`src/rtl/dadder_sched_if.sv`:
```
// dadder_sched_if: requester and dadder core handshake bundle for dadder_sched
interface dadder_sched_if #(
   parameter int NUM_REQ = 4,
   parameter int DATA_WIDTH = 32
);
   logic [NUM_REQ-1:0] req_valid, req_ready, rsp_valid, rsp_ready;
   logic [NUM_REQ*DATA_WIDTH-1:0] req_a, req_b;
   logic [DATA_WIDTH:0] rsp_sum, add_rsp_sum;
   logic [DATA_WIDTH-1:0] add_a, add_b;
   logic add_valid, add_ready, add_rsp_valid, add_rsp_ready;
   modport master (
      output req_valid, req_a, req_b, rsp_ready, add_ready, add_rsp_valid, add_rsp_sum,
      input  req_ready, rsp_valid, rsp_sum, add_valid, add_a, add_b, add_rsp_ready
   );
   modport slave (
      input  req_valid, req_a, req_b, rsp_ready, add_ready, add_rsp_valid, add_rsp_sum,
      output req_ready, rsp_valid, rsp_sum, add_valid, add_a, add_b, add_rsp_ready
   );
endinterface

```
`src/rtl/dadder_sched.sv`:
```
// dadder_sched: round-robin sharing of one dadder core among NUM_REQ requesters
module dadder_sched #(
   parameter int NUM_REQ = 4,
   parameter int DATA_WIDTH = 32,
   parameter int MAX_OUTSTANDING = 4
) (
   input  logic clk,
   input  logic reset,
   input  logic cp_en,
   input  logic [NUM_REQ-1:0] cp_mask,
   output logic [$clog2(MAX_OUTSTANDING+1)-1:0] cp_outstanding,
   output logic cp_err_unexp,
   dadder_sched_if.slave bus
);
   localparam int IW = $clog2(NUM_REQ);
   localparam int PW = $clog2(MAX_OUTSTANDING);
   localparam int CW = $clog2(MAX_OUTSTANDING + 1);
   typedef enum logic {IDLE, HOLD} state_t;
   state_t state, state_n;
   logic [IW-1:0] rr_ptr, lock_idx, gnt, sel, head_idx;
   logic [IW-1:0] fifo [MAX_OUTSTANDING];
   logic [PW-1:0] head, tail;
   logic [NUM_REQ-1:0] elig;
   logic found, act, push, pop, empty;

   assign elig = bus.req_valid & cp_mask &
                 {NUM_REQ{cp_en && (cp_outstanding < CW'(MAX_OUTSTANDING))}};

   always_comb begin
      found = 1'b0;
      gnt = '0;
      for (int k = 0; k < NUM_REQ; k++)
         if (!found && elig[(int'(rr_ptr) + k) % NUM_REQ]) begin
            found = 1'b1;
            gnt = IW'((int'(rr_ptr) + k) % NUM_REQ);
         end
   end

   // once a transfer is offered it stays locked until the core takes it
   always_comb begin
      sel = state == HOLD ? lock_idx : gnt;
      act = state == HOLD || found;
      push = act && bus.add_ready;
      state_n = act && !bus.add_ready ? HOLD : IDLE;
      bus.add_valid = act;
      bus.add_a = bus.req_a[sel*DATA_WIDTH +: DATA_WIDTH];
      bus.add_b = bus.req_b[sel*DATA_WIDTH +: DATA_WIDTH];
      bus.req_ready = push ? NUM_REQ'(1) << sel : '0;
   end

   assign empty = cp_outstanding == '0;
   assign head_idx = fifo[head];
   assign pop = bus.add_rsp_valid && bus.add_rsp_ready;

   always_comb begin
      bus.rsp_valid = empty || !bus.add_rsp_valid ? '0 : NUM_REQ'(1) << head_idx;
      bus.rsp_sum = bus.add_rsp_sum;
      bus.add_rsp_ready = !empty && bus.rsp_ready[head_idx];
   end

   always_ff @(posedge clk) begin
      if (reset) begin
         state <= IDLE;
         rr_ptr <= '0;
         head <= '0;
         tail <= '0;
         cp_outstanding <= '0;
         cp_err_unexp <= 1'b0;
      end else begin
         state <= state_n;
         if (push) rr_ptr <= sel == IW'(NUM_REQ - 1) ? '0 : sel + 1'b1;
         if (push) tail <= tail + 1'b1;
         if (pop) head <= head + 1'b1;
         cp_outstanding <= cp_outstanding + CW'(push) - CW'(pop);
         if (bus.add_rsp_valid && empty) cp_err_unexp <= 1'b1;
      end
   end

   always_ff @(posedge clk) begin
      if (push) fifo[tail] <= sel;
      if (act) lock_idx <= sel;
   end
endmodule

```
`src/flat_wrapper.sv`:
```
// flat-port wrapper written by rule: the top's interface ports become plain ports
module dadder_sched_flat 
#(
   parameter int NUM_REQ = 4,
   parameter int DATA_WIDTH = 32,
   parameter int MAX_OUTSTANDING = 4
)
  (clk, reset, cp_en, cp_mask, cp_outstanding, cp_err_unexp, bus_req_valid, bus_req_a, bus_req_b, bus_rsp_ready, bus_add_ready, bus_add_rsp_valid, bus_add_rsp_sum, bus_req_ready, bus_rsp_valid, bus_rsp_sum, bus_add_valid, bus_add_a, bus_add_b, bus_add_rsp_ready);
  dadder_sched_if #(.NUM_REQ(NUM_REQ), .DATA_WIDTH(DATA_WIDTH)) bus_i ();
  input  logic clk;
  input  logic reset;
  input  logic cp_en;
  input  logic [NUM_REQ-1:0] cp_mask;
  output logic [$clog2(MAX_OUTSTANDING+1)-1:0] cp_outstanding;
  output logic cp_err_unexp;
  input wire logic [$bits(bus_i.req_valid)-1:0] bus_req_valid;
  input wire logic [$bits(bus_i.req_a)-1:0] bus_req_a;
  input wire logic [$bits(bus_i.req_b)-1:0] bus_req_b;
  input wire logic [$bits(bus_i.rsp_ready)-1:0] bus_rsp_ready;
  input wire logic [$bits(bus_i.add_ready)-1:0] bus_add_ready;
  input wire logic [$bits(bus_i.add_rsp_valid)-1:0] bus_add_rsp_valid;
  input wire logic [$bits(bus_i.add_rsp_sum)-1:0] bus_add_rsp_sum;
  output wire logic [$bits(bus_i.req_ready)-1:0] bus_req_ready;
  output wire logic [$bits(bus_i.rsp_valid)-1:0] bus_rsp_valid;
  output wire logic [$bits(bus_i.rsp_sum)-1:0] bus_rsp_sum;
  output wire logic [$bits(bus_i.add_valid)-1:0] bus_add_valid;
  output wire logic [$bits(bus_i.add_a)-1:0] bus_add_a;
  output wire logic [$bits(bus_i.add_b)-1:0] bus_add_b;
  output wire logic [$bits(bus_i.add_rsp_ready)-1:0] bus_add_rsp_ready;
  assign bus_i.req_valid = bus_req_valid;
  assign bus_i.req_a = bus_req_a;
  assign bus_i.req_b = bus_req_b;
  assign bus_i.rsp_ready = bus_rsp_ready;
  assign bus_i.add_ready = bus_add_ready;
  assign bus_i.add_rsp_valid = bus_add_rsp_valid;
  assign bus_i.add_rsp_sum = bus_add_rsp_sum;
  assign bus_req_ready = bus_i.req_ready;
  assign bus_rsp_valid = bus_i.rsp_valid;
  assign bus_rsp_sum = bus_i.rsp_sum;
  assign bus_add_valid = bus_i.add_valid;
  assign bus_add_a = bus_i.add_a;
  assign bus_add_b = bus_i.add_b;
  assign bus_add_rsp_ready = bus_i.add_rsp_ready;
  dadder_sched #(.NUM_REQ(NUM_REQ), .DATA_WIDTH(DATA_WIDTH), .MAX_OUTSTANDING(MAX_OUTSTANDING)) u_core (.clk(clk), .reset(reset), .cp_en(cp_en), .cp_mask(cp_mask), .cp_outstanding(cp_outstanding), .cp_err_unexp(cp_err_unexp), .bus(bus_i));
endmodule
```
`config.mk`:
```
export PLATFORM = ihp-sg13g2
export DESIGN_NAME = dadder_sched_flat
export DESIGN_NICKNAME = d
export VERILOG_FILES = /design/src/rtl/dadder_sched_if.sv /design/src/rtl/dadder_sched.sv /design/src/flat_wrapper.sv
export SDC_FILE = /design/constraint.sdc
export NUM_CORES = 1
export LEC_CHECK = 0
export ABC_AREA = 1
export BUFFER_PORTS_ARGS = -buffer_cell sg13g2_buf_2
export CAP_MARGIN = 20
export CORE_UTILIZATION = 42
export CTS_CLUSTER_SIZE = 6
export DETAILED_ROUTE_END_ITERATION = 10
export PLACE_DENSITY_LB_ADDON = 0.12
export SETUP_SLACK_MARGIN = 0.02
export SLEW_MARGIN = 5
export SYNTH_ARGS = -nofsm -noshare
export SYNTH_HDL_FRONTEND = slang
export SYNTH_SLANG_ARGS = --single-unit
```
`constraint.sdc`:
```
create_clock -name clk -period 2.5 [get_ports clk]
set_input_delay 0.5 -clock clk [delete_from_list [all_inputs] [get_ports clk]]
set_output_delay 0.5 -clock clk [all_outputs]
set_load 0.02 [all_outputs]
```
* After elaboration in Yosys (flattened, before gate mapping)
Memories as Yosys holds them, arrays and structs flattened. A register that Yosys moved wholly into a read port is not among the register bits.
Index checks and enable logic that the tools add are counted.
** Word-level totals
- Bits in registers :: 13
- Bits of input ports :: 306
- Logic and storage cells :: 83
- Memories :: 1
- RAM bits :: 8
** Memories
- u_core.fifo :: words 4, width 2, read ports 1, clocked after Yosys merged registers in 1, write ports 1, line dadder_sched.sv:21 : logic [IW-1:0] fifo [MAX_OUTSTANDING];
** Cells by class
- Magnitude comparators :: 6
- Bitwise logic cells :: 5
- Add/sub/neg operators :: 8
- Shift-type cells :: 4
- Equality and inequality tests :: 1
- Multiplexer cells :: 30
- Reductions and logical operators :: 21
** Operators with widths (number)
- $shiftx 128x8->32 :: 2
- $mux 2 :: 8
- $mux 1 :: 15
- $lt 3x4->1 const B :: 3
- $bmux 1 s2 :: 5
- $logic_and 1x1->1 :: 9
- $add 2x1->2 const B :: 4
- $and 4x4->4 :: 2
- $mux 4 :: 2
- $shl 1x2->4 const A :: 2
- $logic_not 1->1 :: 6
- $lt 2x3->1 const B :: 2
- $reduce_or 2->1 :: 3
- $add 2x2->2 const B :: 2
- $add 3x1->3 :: 1
- $and 1x1->1 const A :: 3
- $logic_not 3->1 :: 1
- $lt 3x3->1 const B :: 1
- $sub 3x1->3 :: 1
- $eq 2x2->1 const B :: 1
- $logic_or 1x1->1 :: 2

* Longest topological paths before layout
Gate-level depths: netlist (run 1).
- Depth after elaboration :: 19
- Mapped depth :: 19
- Mapped depth without buffers :: 17

* Worst setup path after synthesis (run 1)
Ideal clock, no wire load.
- Path kind :: input to output
- Start :: input cp_en
- End :: output bus_add_a[0]
- Slack :: 0.360 ns
- Path buffers :: 3
- Arrival :: 1.640 ns
- Stages on the path :: 18
- Path through :: nand2_2 > nor2_2 > nand2_1 > nand2_2 > nand2_2 > nand2_2 > inv_2 > nand2_2 > nor2b_2 > o21ai_1 > buf_8 > inv_4 > nand2_2 > buf_16 > buf_16 > nor2b_2 > a21oi_2 > nand2_1
** Between the ends
- Cells in the longest elaborated chain, start to end :: 16
- Elaborated cells on any way between the ends :: 28
- Classes of those cells :: shift (1); mux (19); bitwise (1); reduce/logical (7)
** Ends and longest elaborated chain
- start: declaration :: line flat_wrapper.sv:12 : input logic cp_en;
- $logic_and 1x1->1 * :: line dadder_sched.sv:27 : {NUM_REQ{cp_en && (cp_outstanding < CW'(MAX_OUTSTANDING))}};
- $and 4x4->4 * :: line dadder_sched.sv:26 : assign elig = bus.req_valid & cp_mask &
- $bmux 1 s2 :: line dadder_sched.sv:33 : if (!found && elig[(int'(rr_ptr) + k) % NUM_REQ]) begin
- $mux 1 (implied by the code) :: line dadder_sched.sv:33
- $mux 1 :: line dadder_sched.sv:33
- $logic_not 1->1 :: line dadder_sched.sv:33
- $logic_and 1x1->1 :: line dadder_sched.sv:33
- $mux 1 :: line dadder_sched.sv:33
- $logic_not 1->1 :: line dadder_sched.sv:33
- $logic_and 1x1->1 :: line dadder_sched.sv:33
- $mux 1 :: line dadder_sched.sv:33
- $logic_not 1->1 :: line dadder_sched.sv:33
- $logic_and 1x1->1 :: line dadder_sched.sv:33
- $mux 2 * :: line dadder_sched.sv:33
- $mux 2 * :: line dadder_sched.sv:41 : sel = state == HOLD ? lock_idx : gnt;
- $shiftx 128x8->32 * :: line dadder_sched.sv:46 : bus.add_a = bus.req_a[sel*DATA_WIDTH +: DATA_WIDTH];
- end: declaration :: line flat_wrapper.sv:27 : output wire logic [$bits(bus_i.add_a)-1:0] bus_add_a;
Mark *: on every way between the ends. The rest lies on a longest branch, timed or not. The select of a mux whose other input is x is not followed.

* Worst setup path in the final report (run 1)
- Start :: input cp_en
- End :: output bus_add_b[0]
** Between the ends
- Cells in the longest elaborated chain, start to end :: 16
- Elaborated cells on any way between the ends :: 28
- Classes of those cells :: shift (1); mux (19); bitwise (1); reduce/logical (7)
** Ends and longest elaborated chain
- $logic_and 1x1->1 * :: line dadder_sched.sv:27
- $and 4x4->4 * :: line dadder_sched.sv:26
- $bmux 1 s2 :: line dadder_sched.sv:33
- $mux 1 (implied by the code) :: line dadder_sched.sv:33
- $mux 1 :: line dadder_sched.sv:33
- $logic_not 1->1 :: line dadder_sched.sv:33
- $logic_and 1x1->1 :: line dadder_sched.sv:33
- $mux 1 :: line dadder_sched.sv:33
- $logic_not 1->1 :: line dadder_sched.sv:33
- $logic_and 1x1->1 :: line dadder_sched.sv:33
- $mux 1 :: line dadder_sched.sv:33
- $logic_not 1->1 :: line dadder_sched.sv:33
- $logic_and 1x1->1 :: line dadder_sched.sv:33
- $mux 2 * :: line dadder_sched.sv:33
- $mux 2 * :: line dadder_sched.sv:41
- $shiftx 128x8->32 * :: line dadder_sched.sv:47 : bus.add_b = bus.req_b[sel*DATA_WIDTH +: DATA_WIDTH];
- end: declaration :: line flat_wrapper.sv:28 : output wire logic [$bits(bus_i.add_b)-1:0] bus_add_b;
Marks and branches as above.

==> results by group, run 1 <==
Status
  – Status: complete, no violations

Cells and area
  – Syn-to-layout area delta: 57.67%
  – Nets: between 1000 and 1500
  – Commonest non-fill, non-tap cell in the layout: buf_2
  – Final non-filler cell total: 982
  – Antenna diodes: 0
  – Most frequent cells in the layout: buf_2 (331), a21oi_2 (97), nor2b_2 (69)
  – Post-route core utilization: 0.6851
  – Layout cell share with drive strength beyond 1: 0.6568
  – Fillcell total: between 800 and 900

Power
  – Overall Power: 5.130 mW
  – NetSw: approximately 2.2 mW
  – Seq pwr share: 0.139
  – Peak supply drop: 0.007340 V
  – Combinational fraction of design power: 0.831
  – PwrDens: approximately 440 nW/µm²
  – Switching share of total power: 0.4377
  – Leakage: around 450 nW
  – Clock network power share: 0.030
  – Pint: between 2 and 3 mW

Critical path
  – WP data required: ~2.0 ns
  – Setup CP Type: in -> out
  – Worst setup SP type: primary input
  – Worst EP arrival: 1.95 ns
  – Crit end category: primary output
  – R2R Path End: u_core.cp_outstanding[2]
  – Launching point of the worst reg2reg path: u_core.rr_ptr[0]
  – Flop-to-flop setup slack: approximately 0.86 ns
  – CP max FO: 6
  – Reg2reg path depth: 13

Placed design
  – Detailed placer's ending HPWL: approximately 23 mm
  – Worst slack, placed: -0.06171 ns
  – Port bufs: 350
  – Dpl cells: approximately 950
  – Placer Congestion: 0.6480

Floorplanning
  – Vert. Die Dim: around 170 µm
  – DIE AREA: 28050 µm²
  – Site Rows: 34
  – Tap cells: 0
  – CORE AREA: approximately 17000 µm²
  – Ports: between 400 and 500
  – Die span in x: about 170 µm
  – Starting Density: 0.4345

STA
  – Slew HR: 0.9040
  – Pins over their fanout limit: 0
  – RSZ-0062 raised after global routing: true
  – Fin. Hold Viols: 0
  – FMAX: approximately 400 MHz
  – Min cycle time layout: between 2 and 2.5 ns
  – Setup ws final: 0.04507 ns
  – Final Skew: roughly 0.003 ns
  – Slew Limit Fails: 0
  – Fin crit share: 0.9820
  – Final hold slack: roughly 0.3 ns
  – Actual slew at the worst max-slew pin: about 0.24 ns
  – Final setup violation count: 0

GRT
  – First-pass GRT wire length: about 37 mm
  – Overflow after GRT: 0
  – Grt Metal3 use: 0.1988
  – Overall Global Routing Usage: 0.1189
  – Metal4 usage: 0.001951
  – Gr busiest metal: Metal2
  – Largest net degree at the start of global routing: 9
  – Metal2 Track Usage GR: 0.2840
  – Vias in the first global route: between 5000 and 6000
  – Initial antenna violation count: 0

Clock tree
  – CTS tree: done
  – Clock-pin slew on the worst setup and hold paths: roughly 0.04 ns
  – Total CTS buffers: 5
  – H-tree depth: 2
  – Root Buffer: buf_4
  – Longest Clk Path Bufs: 2
  – Worst skew pair latency: 0.19 ns
  – Clock sink count: 23

Worst hold path
  – Hold Startpoint: u_core.cp_err_unexp
  – Hold Crit Class: reg -> reg
  – Worst hold path stage count: 2
  – Hold EP: u_core.cp_err_unexp

Route
  – Final WL: between 20 and 30 mm
  – WL Metal2: 14.37 mm
  – Routed vias/inst: between 5 and 6
  – DRT iter0 DRCs: 230
  – DRT Pass-1 Iters: 5
  – Avg WL per Cell: 27.87 µm
  – Routed via count: around 5100
  – Detail Route Antenna Nets: 0
  – Metal4 wire len: a little over 600 µm
  – Metal3 WL: between 10 and 15 mm
  – DRC violations left: 0

Synth
  – Synth warn: 1
  – Sequential share of the synthesized area: 0.1528
  – Avg Cell Area, Syn: between 10 and 15 µm²
  – Count of cell types in the netlist: 29
  – FF+latch count, synth: 23
  – Synthesized area: 7372 µm²
  – Synthesized instance count: 589

Job
  – Max-cap violations: 0
through the flow:
| stage | cell area [µm²] | setup TNS [ns] |
|---|---|---|
| floorplan | 7532 | 0 |
| global placement | 10100 | 0 |
| detailed placement | 10100 | -0.4145 |
| CTS | 10200 | 0 |
| global route | 11620 | -0.4955 |
| finish | 11620 | 0 |
cells in the mapped netlist, drive strengths merged:
cell type,number,share of area
nor2,40,0.044
nand2,120,0.13
buf,65,0.16
nand3b,2,0.0034
a21o,1,0.0017
nor2b,136,0.19
xnor2,2,0.0039
nand4,1,0.0015
nand3,10,0.012
dfrbpq,23,0.15
a21oi,140,0.24
tiehi,1,0.00098
o21ai,3,0.0037
nor3,17,0.022
inv,23,0.020
xor2,1,0.0020
nand2b,4,0.0057
worst max-delay path: stages:
cell and delay (ns):
buf_16 0.05, nand2_2 0.08, nor2_2 0.11, nand2_2 0.07, nand2_2 0.05, nand2b_2 0.07
a21oi_2 0.08, nand2_2 0.06, o21ai_1 0.11, buf_2 0.13, inv_4 0.04, nand2_2 0.09
buf_8 0.12, buf_8 0.07, nor2b_1 0.03, a21oi_1 0.09, nand2_1 0.08, buf_2 0.11
how the worst max path moves through the flow:
| stage | start | end | depth (start not counted) |
|---|---|---|---|
| 4_1_cts | cp_en | bus_add_b[0] | 18 |
| 5_1_grt | cp_en | bus_add_b[0] | 18 |
| 3_5_place_dp | cp_en | bus_add_b[0] | 18 |
| 3_3_place_gp | cp_en | bus_add_b[0] | 20 |
| 6_report | cp_en | bus_add_b[0] | 18 |
| 2_1_floorplan | cp_en | bus_add_a[0] | 18 |
flip-flops by register name, summed over array words and instances, names as in the netlist, named ones only:
signal / count
u_core.lock_idx: 2
u_core.tail: 2
u_core.cp_outstanding: 3
u_core.head: 2
u_core.fifo: 8
u_core.rr_ptr: 2
u_core.state: 1
u_core.cp_err_unexp: 1
kinds of logic (layout without fill, tap and decap cells):
group	Yosys count	in the layout	share of synthesized area
XOR/XNOR	3	3	0.005907
flip-flops	23	23	0.1528
buffers and inverters	88	459	0.1848
AND/OR/NAND/NOR	330	330	0.4091
other	1	23	0.0009845
AO/OA/AOI/OAI	144	144	0.2464
per-layer routing:
layer / vias up / part of all wire
Metal2: 2360 / 0.52
Metal4: 0 / 0.022
Metal3: 118 / 0.45
Metal5: - / 0
Metal1: 2643 / -
power by group through the flow:
stage / logic, mW / registers (mW) / clock network (mW)
2_1_floorplan: 2.42 / 0.715 / 0
3_3_place_gp: 3.08 / 0.717 / 0
3_5_place_dp: 3.13 / 0.720 / 0
4_1_cts: 3.15 / 0.714 / 0.159
5_1_grt: 4.52 / 0.725 / 0.171
6_report: 4.26 / 0.714 / 0.155
what timing repair did:
item / in CTS / in global routing
pin swaps: 0 / 45
gates resized for setup: 7 / 155
setup buffers: 0 / 29
endpoints found under the setup margin: 60 / 64
hold buffers: 0 / 0
area by class of cell:
class / count / area [µm²] / share of cell area
flip-flops and latches: 23 / 1127 / 0.09694
repair buffers: 430 / 5008 / 0.4308
inverters: 23 / 147.0 / 0.01264
clock buffers: 5 / 72.58 / 0.006244
clock inverters: 1 / 5.443 / 0.0004683
multi-input cells: 477 / 5097 / 0.4385
tie cells: 23 / 166.9 / 0.01436
(Power assumes the default switching activity.)
==> run 2, diff against run 1 <==
--- a/config.mk
+++ b/config.mk
@@ -8,6 +8,7 @@
 export ABC_AREA = 1
 export BUFFER_PORTS_ARGS = -buffer_cell sg13g2_buf_2
 export CAP_MARGIN = 20
+export CORE_MARGIN = 20
 export CORE_UTILIZATION = 42
 export CTS_CLUSTER_SIZE = 6
 export DETAILED_ROUTE_END_ITERATION = 10
==> run 2 against run 1 <==
- total power decreased by 3.1%
- non-clock buffer count decreased by 12
- maximum frequency increased by 2.0%
- critical endpoint is now bus_add_a[10]
- clock skew decreased by 0.0014 ns
- critical path type unchanged
==> results by group, run 2 (synthesis gave the netlist of run 1 again) <==
Clock tree
  – Clock-pin slew on the worst setup and hold paths: 0.04 ns (about the same)
  – Hold_buf cts: 0 (unchanged)
  – Total CTS buffers: 5 (unchanged)
  – H-tree depth: 2 (unchanged)
  – Root Buffer: buf_4
  – Worst skew pair latency: 0.19 ns (about the same)
  – Clock sink count: 23 (unchanged)
  – Longest Clk Path Bufs: 2 (unchanged)
  – CTS tree: done

Job
  – Max-cap violations: 0 (unchanged)

Critical path
  – Crit-path slowest cell: nor2_2
  – Buffers plus inverters on the worst setup path: 5 (-1)
  – Worst setup SP type: primary input
  – Crit end category: primary output
  – Setup CP Type: in -> out
  – Most Frequent Cell on Critical Path: nand2_2
  – Worst EP arrival: 1.91 ns (-0.04 ns)
  – CP cell instances: buf_16 -> nand2_2 -> nor2_2 -> nand2_2 -> nand2_2 -> nand2_2 -> nand2_2 -> inv_2 -> nand3b_1 -> nand3_1 -> nand2_1 -> nand2_2 -> nor2_2 -> buf_8 -> buf_1 -> a21oi_2 -> nand2_1 -> buf_2
  – Flop-to-flop setup slack: 0.87 ns (about the same)
  – WP data required: 2.00 ns (about the same)
  – CP max FO: 8 (+2)
  – Critical path's top delay family: simple AND/OR/NAND/NOR gates
  – CP peak stage delay: 0.16 ns (+0.03 ns)

STA
  – Actual slew at the worst max-slew pin: 0.2663 ns (+0.02564 ns)
  – Setup ws final: 0.09316 ns (+0.04809 ns)
  – Final setup violation count: 0 (unchanged)
  – RSZ-0062 raised after global routing: true
  – Slew HR: 0.8938 (-0.01022)
  – Fin crit share: 0.9627 (-0.01924)
  – Pins over their fanout limit: 0 (unchanged)
  – Min cycle time layout: 2.407 ns (-0.04809 ns)
  – Fin. Hold Viols: 0 (unchanged)
  – FMAX: 415.5 MHz (+2.0%)
  – Final Skew: 0.001630 ns (-0.001394 ns)
  – Slew Limit Fails: 0 (unchanged)

Cells and area
  – Nets: 1277 (-0.93%)
  – Syn-to-layout area delta: 55.01%
  – Most frequent cells in the layout: buf_2 (335), a21oi_2 (100), nor2b_1 (86)
  – Layout cell share with drive strength beyond 1: 0.6351 (-0.02177)
  – Max reg flops: 8 (unchanged)
  – Commonest non-fill, non-tap cell in the layout: buf_2
  – Fillcell total: 883 (+2.4%)
  – Final non-filler cell total: 970 (-1.2%)
  – Area of the multi-input gates: 5008 µm² (-1.7%)
  – Finished Cell Area: 11430 µm² (-1.7%)
  – Register area: 1127 µm² (unchanged)
  – Top flop regs: u_core.fifo x8, u_core.cp_outstanding x3
  – Largest Register: u_core.fifo
  – Antenna diodes: 0 (unchanged)

Power
  – PwrDens: 435.0 nW/µm² (-1.4%)
  – Peak supply drop: 0.004629 V (-37%)
  – NetSw: 2.190 mW (-2.5%)
  – Seq pwr share: 0.144 (+0.005)
  – Clock network power share: 0.031 (about the same)
  – Leakage: 462.4 nW (+1.8%)
  – Switching share of total power: 0.4405 (+0.002824)
  – Combinational fraction of design power: 0.826 (-0.005)
  – Pint: 2.781 mW (-3.6%)

GRT
  – First-pass GRT wire length: 38.69 mm (+3.3%)
  – Overall Global Routing Usage: 0.1186 (-0.0002611)
  – Initial antenna violation count: 0 (unchanged)
  – Overflow after GRT: 0 (unchanged)
  – Vias in the first global route: 5324 (+1.1%)
  – Largest net degree at the start of global routing: 9 (unchanged)

Worst hold path
  – Hold Crit Class: reg -> reg

Route
  – Avg WL per Cell: 29.17 µm (+4.7%)
  – Metal3 WL: 12.90 mm (+4.2%)
  – Detail Route Antenna Nets: 0 (unchanged)
  – DRT Pass-1 Iters: 4 (-1)
  – Metal4 wire len: 530 µm (-14%)
  – Routed via count: 5061 (-1.2%)
  – Final WL: 28.30 mm (+3.4%)
  – DRC violations left: 0 (unchanged)
  – Routed vias/inst: 5.218 (about the same)
  – WL Metal2: 14.86 mm (+3.5%)
  – DRT iter0 DRCs: 280 (+22%)
  – Top Metal Used: Metal5

Floorplanning
  – DIE AREA: 29750 µm² (+6.1%)
  – CORE AREA: 16960 µm² (unchanged)
  – Starting Density: 0.4345 (unchanged)
  – Site Rows: 34 (unchanged)
  – Tap cells: 0 (unchanged)
  – Ports: 417 (unchanged)
  – Die span in x: 172.5 µm (+3.0%)
  – Vert. Die Dim: 172.5 µm (+3.0%)

Placed design
  – Detailed placer's ending HPWL: 24.71 mm (+6.3%)
  – Placer Congestion: 0.6949 (+7.2%)
  – Dpl cells: 951 (+0.32%)
  – Worst slack, placed: -0.08411 ns (-0.02241 ns)
  – Port bufs: 350 (unchanged)
  – Placed Area: 10120 µm² (+0.20%)

Status
  – Status: complete, no violations
-- run 2: worst reg2reg max path, stage by stage, from the launching register on --
cell      delay (ns)
dfrbpq_1        0.29
xnor2_1         0.19
inv_1           0.07
nand2_2         0.05
nand2_1         0.07
a21oi_2         0.07
nand2_1         0.06
o21ai_1         0.09
buf_2           0.13
buf_1           0.08
buf_1           0.16
nand3_1         0.14
nand2_1         0.05
nor2_1          0.04
nor2_2          0.04
-- run 2: worst paths after layout --
path | startpoint | endpoint | cells past startpoint
worst max-delay path | cp_en | bus_add_a[10] | 18
worst max register to register | u_core.rr_ptr[0] | u_core.rr_ptr[1] | 14
worst min-delay path | u_core.cp_err_unexp | u_core.cp_err_unexp | 2
worst min register to register | u_core.cp_err_unexp | u_core.cp_err_unexp | 2
-- run 2: cell type report --
| class | count | area share |
|---|---|---|
| clock buffer | 5 | 0.006351 |
| clock inverter | 1 | 0.0004763 |
| inverter | 23 | 0.01286 |
| multi-input combinational | 477 | 0.4382 |
| sequential | 23 | 0.09860 |
| tie | 23 | 0.01461 |
| timing repair buffer | 418 | 0.4289 |
-- run 2: power by group through the flow --
stage          Combinational, mW  Clock (mW)  Sequential [mW]
2_1_floorplan               2.42           0            0.715
3_3_place_gp                3.08           0            0.717
3_5_place_dp                3.13           0            0.720
4_1_cts                     3.15       0.158            0.714
5_1_grt                     4.36       0.170            0.724
6_report                    4.10       0.153            0.713
-- run 2: routing by layer --
| metal | global-route usage | vias up |
|---|---|---|
| Metal1 | - | 2629 |
| Metal2 | 0.2797 | 2333 |
| Metal3 | 0.2026 | 97 |
| Metal4 | 0 | 2 |
| Metal5 | 0 | - |
-- run 2: per-stage QoR --
step           hold WS [ns]  setup TNS [ns]  total power, mW    util
6_report             0.2940               0            4.971  0.6736
4_1_cts              0.3018               0            4.024  0.6020
2_1_floorplan        0.2799               0            3.130       -
3_3_place_gp         0.2768        -0.03673            3.796  0.5958
3_5_place_dp         0.2895         -0.5906            3.850  0.5963
5_1_grt              0.3189          -1.060            5.258  0.6736
-- run 2: timing repair --
item | in CTS | in global routing
pin swaps | 0 | 78
endpoints found under the hold margin | 0 | 0
resized for setup | 7 | 125
endpoints found under the setup margin | 28 | 64
gates cloned | 0 | 0
setup buffers | 0 | 14
==> run 3, diff against run 2 <==
--- a/config.mk
+++ b/config.mk
@@ -6,10 +6,13 @@
 export NUM_CORES = 1
 export LEC_CHECK = 0
 export ABC_AREA = 1
+export ABC_CLOCK_PERIOD_IN_PS = 2500
 export BUFFER_PORTS_ARGS = -buffer_cell sg13g2_buf_2
 export CAP_MARGIN = 20
+export CELL_PAD_IN_SITES_DETAIL_PLACEMENT = 0
+export CELL_PAD_IN_SITES_GLOBAL_PLACEMENT = 1
 export CORE_MARGIN = 20
-export CORE_UTILIZATION = 42
+export CORE_UTILIZATION = 28
 export CTS_CLUSTER_SIZE = 6
 export DETAILED_ROUTE_END_ITERATION = 10
 export PLACE_DENSITY_LB_ADDON = 0.12
==> run 3 against run 2 <==
- register-to-register slack worse by 0.02 ns
- maximum frequency up 0.96%
- global-route usage down 3.2 points
- total power up 3.1%
- critical path depth up 1
- sequential cell count unchanged
- via count down 2.6%
- count of clock-buffer cells in the layout unchanged
- largest cell class unchanged
- highest routed layer unchanged
==> results by group, run 3 (synthesis gave the netlist of run 1 again) <==
Floorplanning
  – Tap cells: 0 (unchanged)
  – DIE AREA: 40910 µm² (+38%)
  – Die span in x: 202.3 µm (+17%)
  – Ports: 417 (unchanged)
  – Starting Density: 0.2871 (-0.1475)
  – Vert. Die Dim: 202.3 µm (+17%)
  – Site Rows: 42 (+24%)
  – CORE AREA: 25680 µm² (+51%)

Critical path
  – Worst setup SP type: primary input
  – CP max FO: 7 (-1)
  – WP data required: 2.00 ns (about the same)
  – Setup CP Type: in -> out
  – Crit end category: primary output
  – Worst EP arrival: 1.88 ns (-0.03 ns)

Placed design
  – Port bufs: 350 (unchanged)
  – Placer Congestion: 0.6592 (-5.1%)
  – Detailed placer's ending HPWL: 24.84 mm (+0.52%)

Cells and area
  – Commonest non-fill, non-tap cell in the layout: buf_2
  – Antenna diodes: 0 (unchanged)
  – Post-route core utilization: 0.4561 (-0.2175)
  – Layout cell share with drive strength beyond 1: 0.6595 (+0.02448)
  – Nets: 1288 (+0.86%)
  – Syn-to-layout area delta: 58.90%
  – Max reg flops: 8 (unchanged)
  – Fillcell total: 1659 (+88%)
  – Most frequent cells in the layout: buf_2 (337), a21oi_2 (104), nand2_1 (77)
  – Largest Register: u_core.fifo
  – Top flop regs: u_core.fifo x8, u_core.cp_outstanding x3

Route
  – Avg WL per Cell: 28.67 µm (-1.7%)
  – Detail Route Antenna Nets: 0 (unchanged)
  – DRT Pass-1 Iters: 4 (unchanged)
  – DRC violations left: 0 (unchanged)
  – Final WL: 28.13 mm (-0.61%)
  – DRT iter0 DRCs: 196 (-30%)
  – Routed vias/inst: 5.022 (-3.7%)
  – Routed via count: 4927 (-2.6%)

STA
  – FMAX: 419.5 MHz (+0.96%)
  – Sum of negative setup slack: 0 ns (unchanged)
  – Fin crit share: 0.9536 (-0.009112)
  – Pins over their fanout limit: 0 (unchanged)
  – Slew Limit Fails: 0 (unchanged)
  – Fin. Hold Viols: 0 (unchanged)
  – Final Skew: 0.001480 ns (-0.0001502 ns)
  – Slew HR: 0.8871 (-0.006675)
  – Actual slew at the worst max-slew pin: 0.2830 ns (+0.01674 ns)
  – Min cycle time layout: 2.384 ns (-0.02278 ns)
  – Final setup violation count: 0 (unchanged)
  – RSZ-0062 raised after global routing: true

Power
  – Switching share of total power: 0.4290 (-0.01149)
  – NetSw: 2.199 mW (+0.41%)
  – Pint: 2.926 mW (+5.2%)
  – Combinational fraction of design power: 0.814 (-0.012)
  – Leakage: 969.5 nW (+110%)
  – Clock network power share: 0.047 (+0.016)
  – PwrDens: 437.5 nW/µm² (+0.58%)
  – Peak supply drop: 0.005838 V (+26%)
  – Seq pwr share: 0.139 (-0.005)

Clock tree
  – Total CTS buffers: 5 (unchanged)
  – Worst skew pair latency: 0.14 ns (-0.05 ns)
  – CTS tree: done
  – Clock sink count: 23 (unchanged)
  – Root Buffer: buf_8
  – H-tree depth: 2 (unchanged)
  – Longest Clk Path Bufs: 2 (unchanged)
  – Clock-pin slew on the worst setup and hold paths: 0.03 ns (about the same)

GRT
  – First-pass GRT wire length: 39.64 mm (+2.5%)
  – Initial antenna violation count: 0 (unchanged)
  – Vias in the first global route: 5291 (-0.62%)
  – Overflow after GRT: 0 (unchanged)
  – Overall Global Routing Usage: 0.08612 (-0.03248)
  – Largest net degree at the start of global routing: 9 (unchanged)

Job
  – Max-cap violations: 0 (unchanged)

Worst hold path
  – Hold Crit Class: reg -> reg

Status
  – Status: complete, no violations
## run 3: cell types whose count changed in the layout (fill, tap and decap cells not counted)
cell     delta
nor2b_1    -25
buf_2       +2
nor2b_2    +25
a21oi_2     +4
nand2_1     +3
buf_8       +2
buf_16      +2
nand2_2     -3
buf_4       -1
buf_1       +6
a21oi_1     -4
## run 3: stage by stage
stage	hold WS [ns]	setup slack (ns)	total power, mW	cells	area [µm²]
finish	0.2843	0.1159	5.125	981	11710
global route	0.3065	-0.02942	5.468	981	11710
detailed placement	0.2803	0.002963	3.917	953	10160
CTS	0.2882	0.02000	4.177	959	10290
global placement	0.2714	0.01710	3.903	953	10160
floorplan	0.2799	0.3605	3.130	611	7532
## run 3: timing repair
action                     in CTS  in global routing
gates cloned                    0                  0
resized for setup               4                152
setup endpoints to repair      11                 65
pin swaps                       1                 42
setup buffers                   0                 22
hold buffers                    0                  0
## run 3: final timing paths
| path | start | end | slack, ns | cells after the start |
|---|---|---|---|---|
| max | cp_en | bus_add_b[8] | 0.12 | 19 |
| min | u_core.cp_err_unexp | u_core.cp_err_unexp | 0.28 | 2 |
| max reg2reg | u_core.rr_ptr[0] | u_core.cp_outstanding[2] | 0.85 | 13 |
| min reg2reg | u_core.cp_err_unexp | u_core.cp_err_unexp | 0.28 | 2 |
## run 3: final cells by class
class	count	area [µm²]	share of cell area
multi-input cells	477	5109	0.4362
repair buffers	429	5040	0.4303
flip-flops and latches	23	1127	0.09619
tie cells	23	166.9	0.01425
inverters	23	147.0	0.01255
clock buffers	5	117.9	0.01007
clock inverters	1	5.443	0.0004647
## run 3: layer usage
layer / vias up / wire length, µm / track usage
Metal4: 4 / 381 / 0.001180
Metal2: 2189 / 14910 / 0.2053
Metal1: 2647 / - / -
Metal3: 87 / 12830 / 0.1445
Metal5: - / 10 / 0
## run 3: power groups by stage
stage	logic, mW	registers, mW	clock network [mW]
final	4.17	0.713	0.239
after global routing	4.48	0.725	0.262
after CTS	3.21	0.716	0.248
after detailed placement	3.20	0.720	0
after global placement	3.19	0.718	0
after floorplan	2.42	0.715	0
## run 3: critical path, stage by stage
cell     delay (ns)
buf_16         0.06
nand2_2        0.05
nor2_2         0.05
nand2_2        0.03
nand2_2        0.09
nor2_2         0.10
nand4_1        0.15
nand2_2        0.05
o21ai_1        0.07
buf_2          0.12
inv_4          0.04
nand2_2        0.06
buf_8          0.11
buf_16         0.08
buf_16         0.07
nor2b_1        0.08
a21oi_2        0.05
nand2_2        0.05
buf_8          0.08
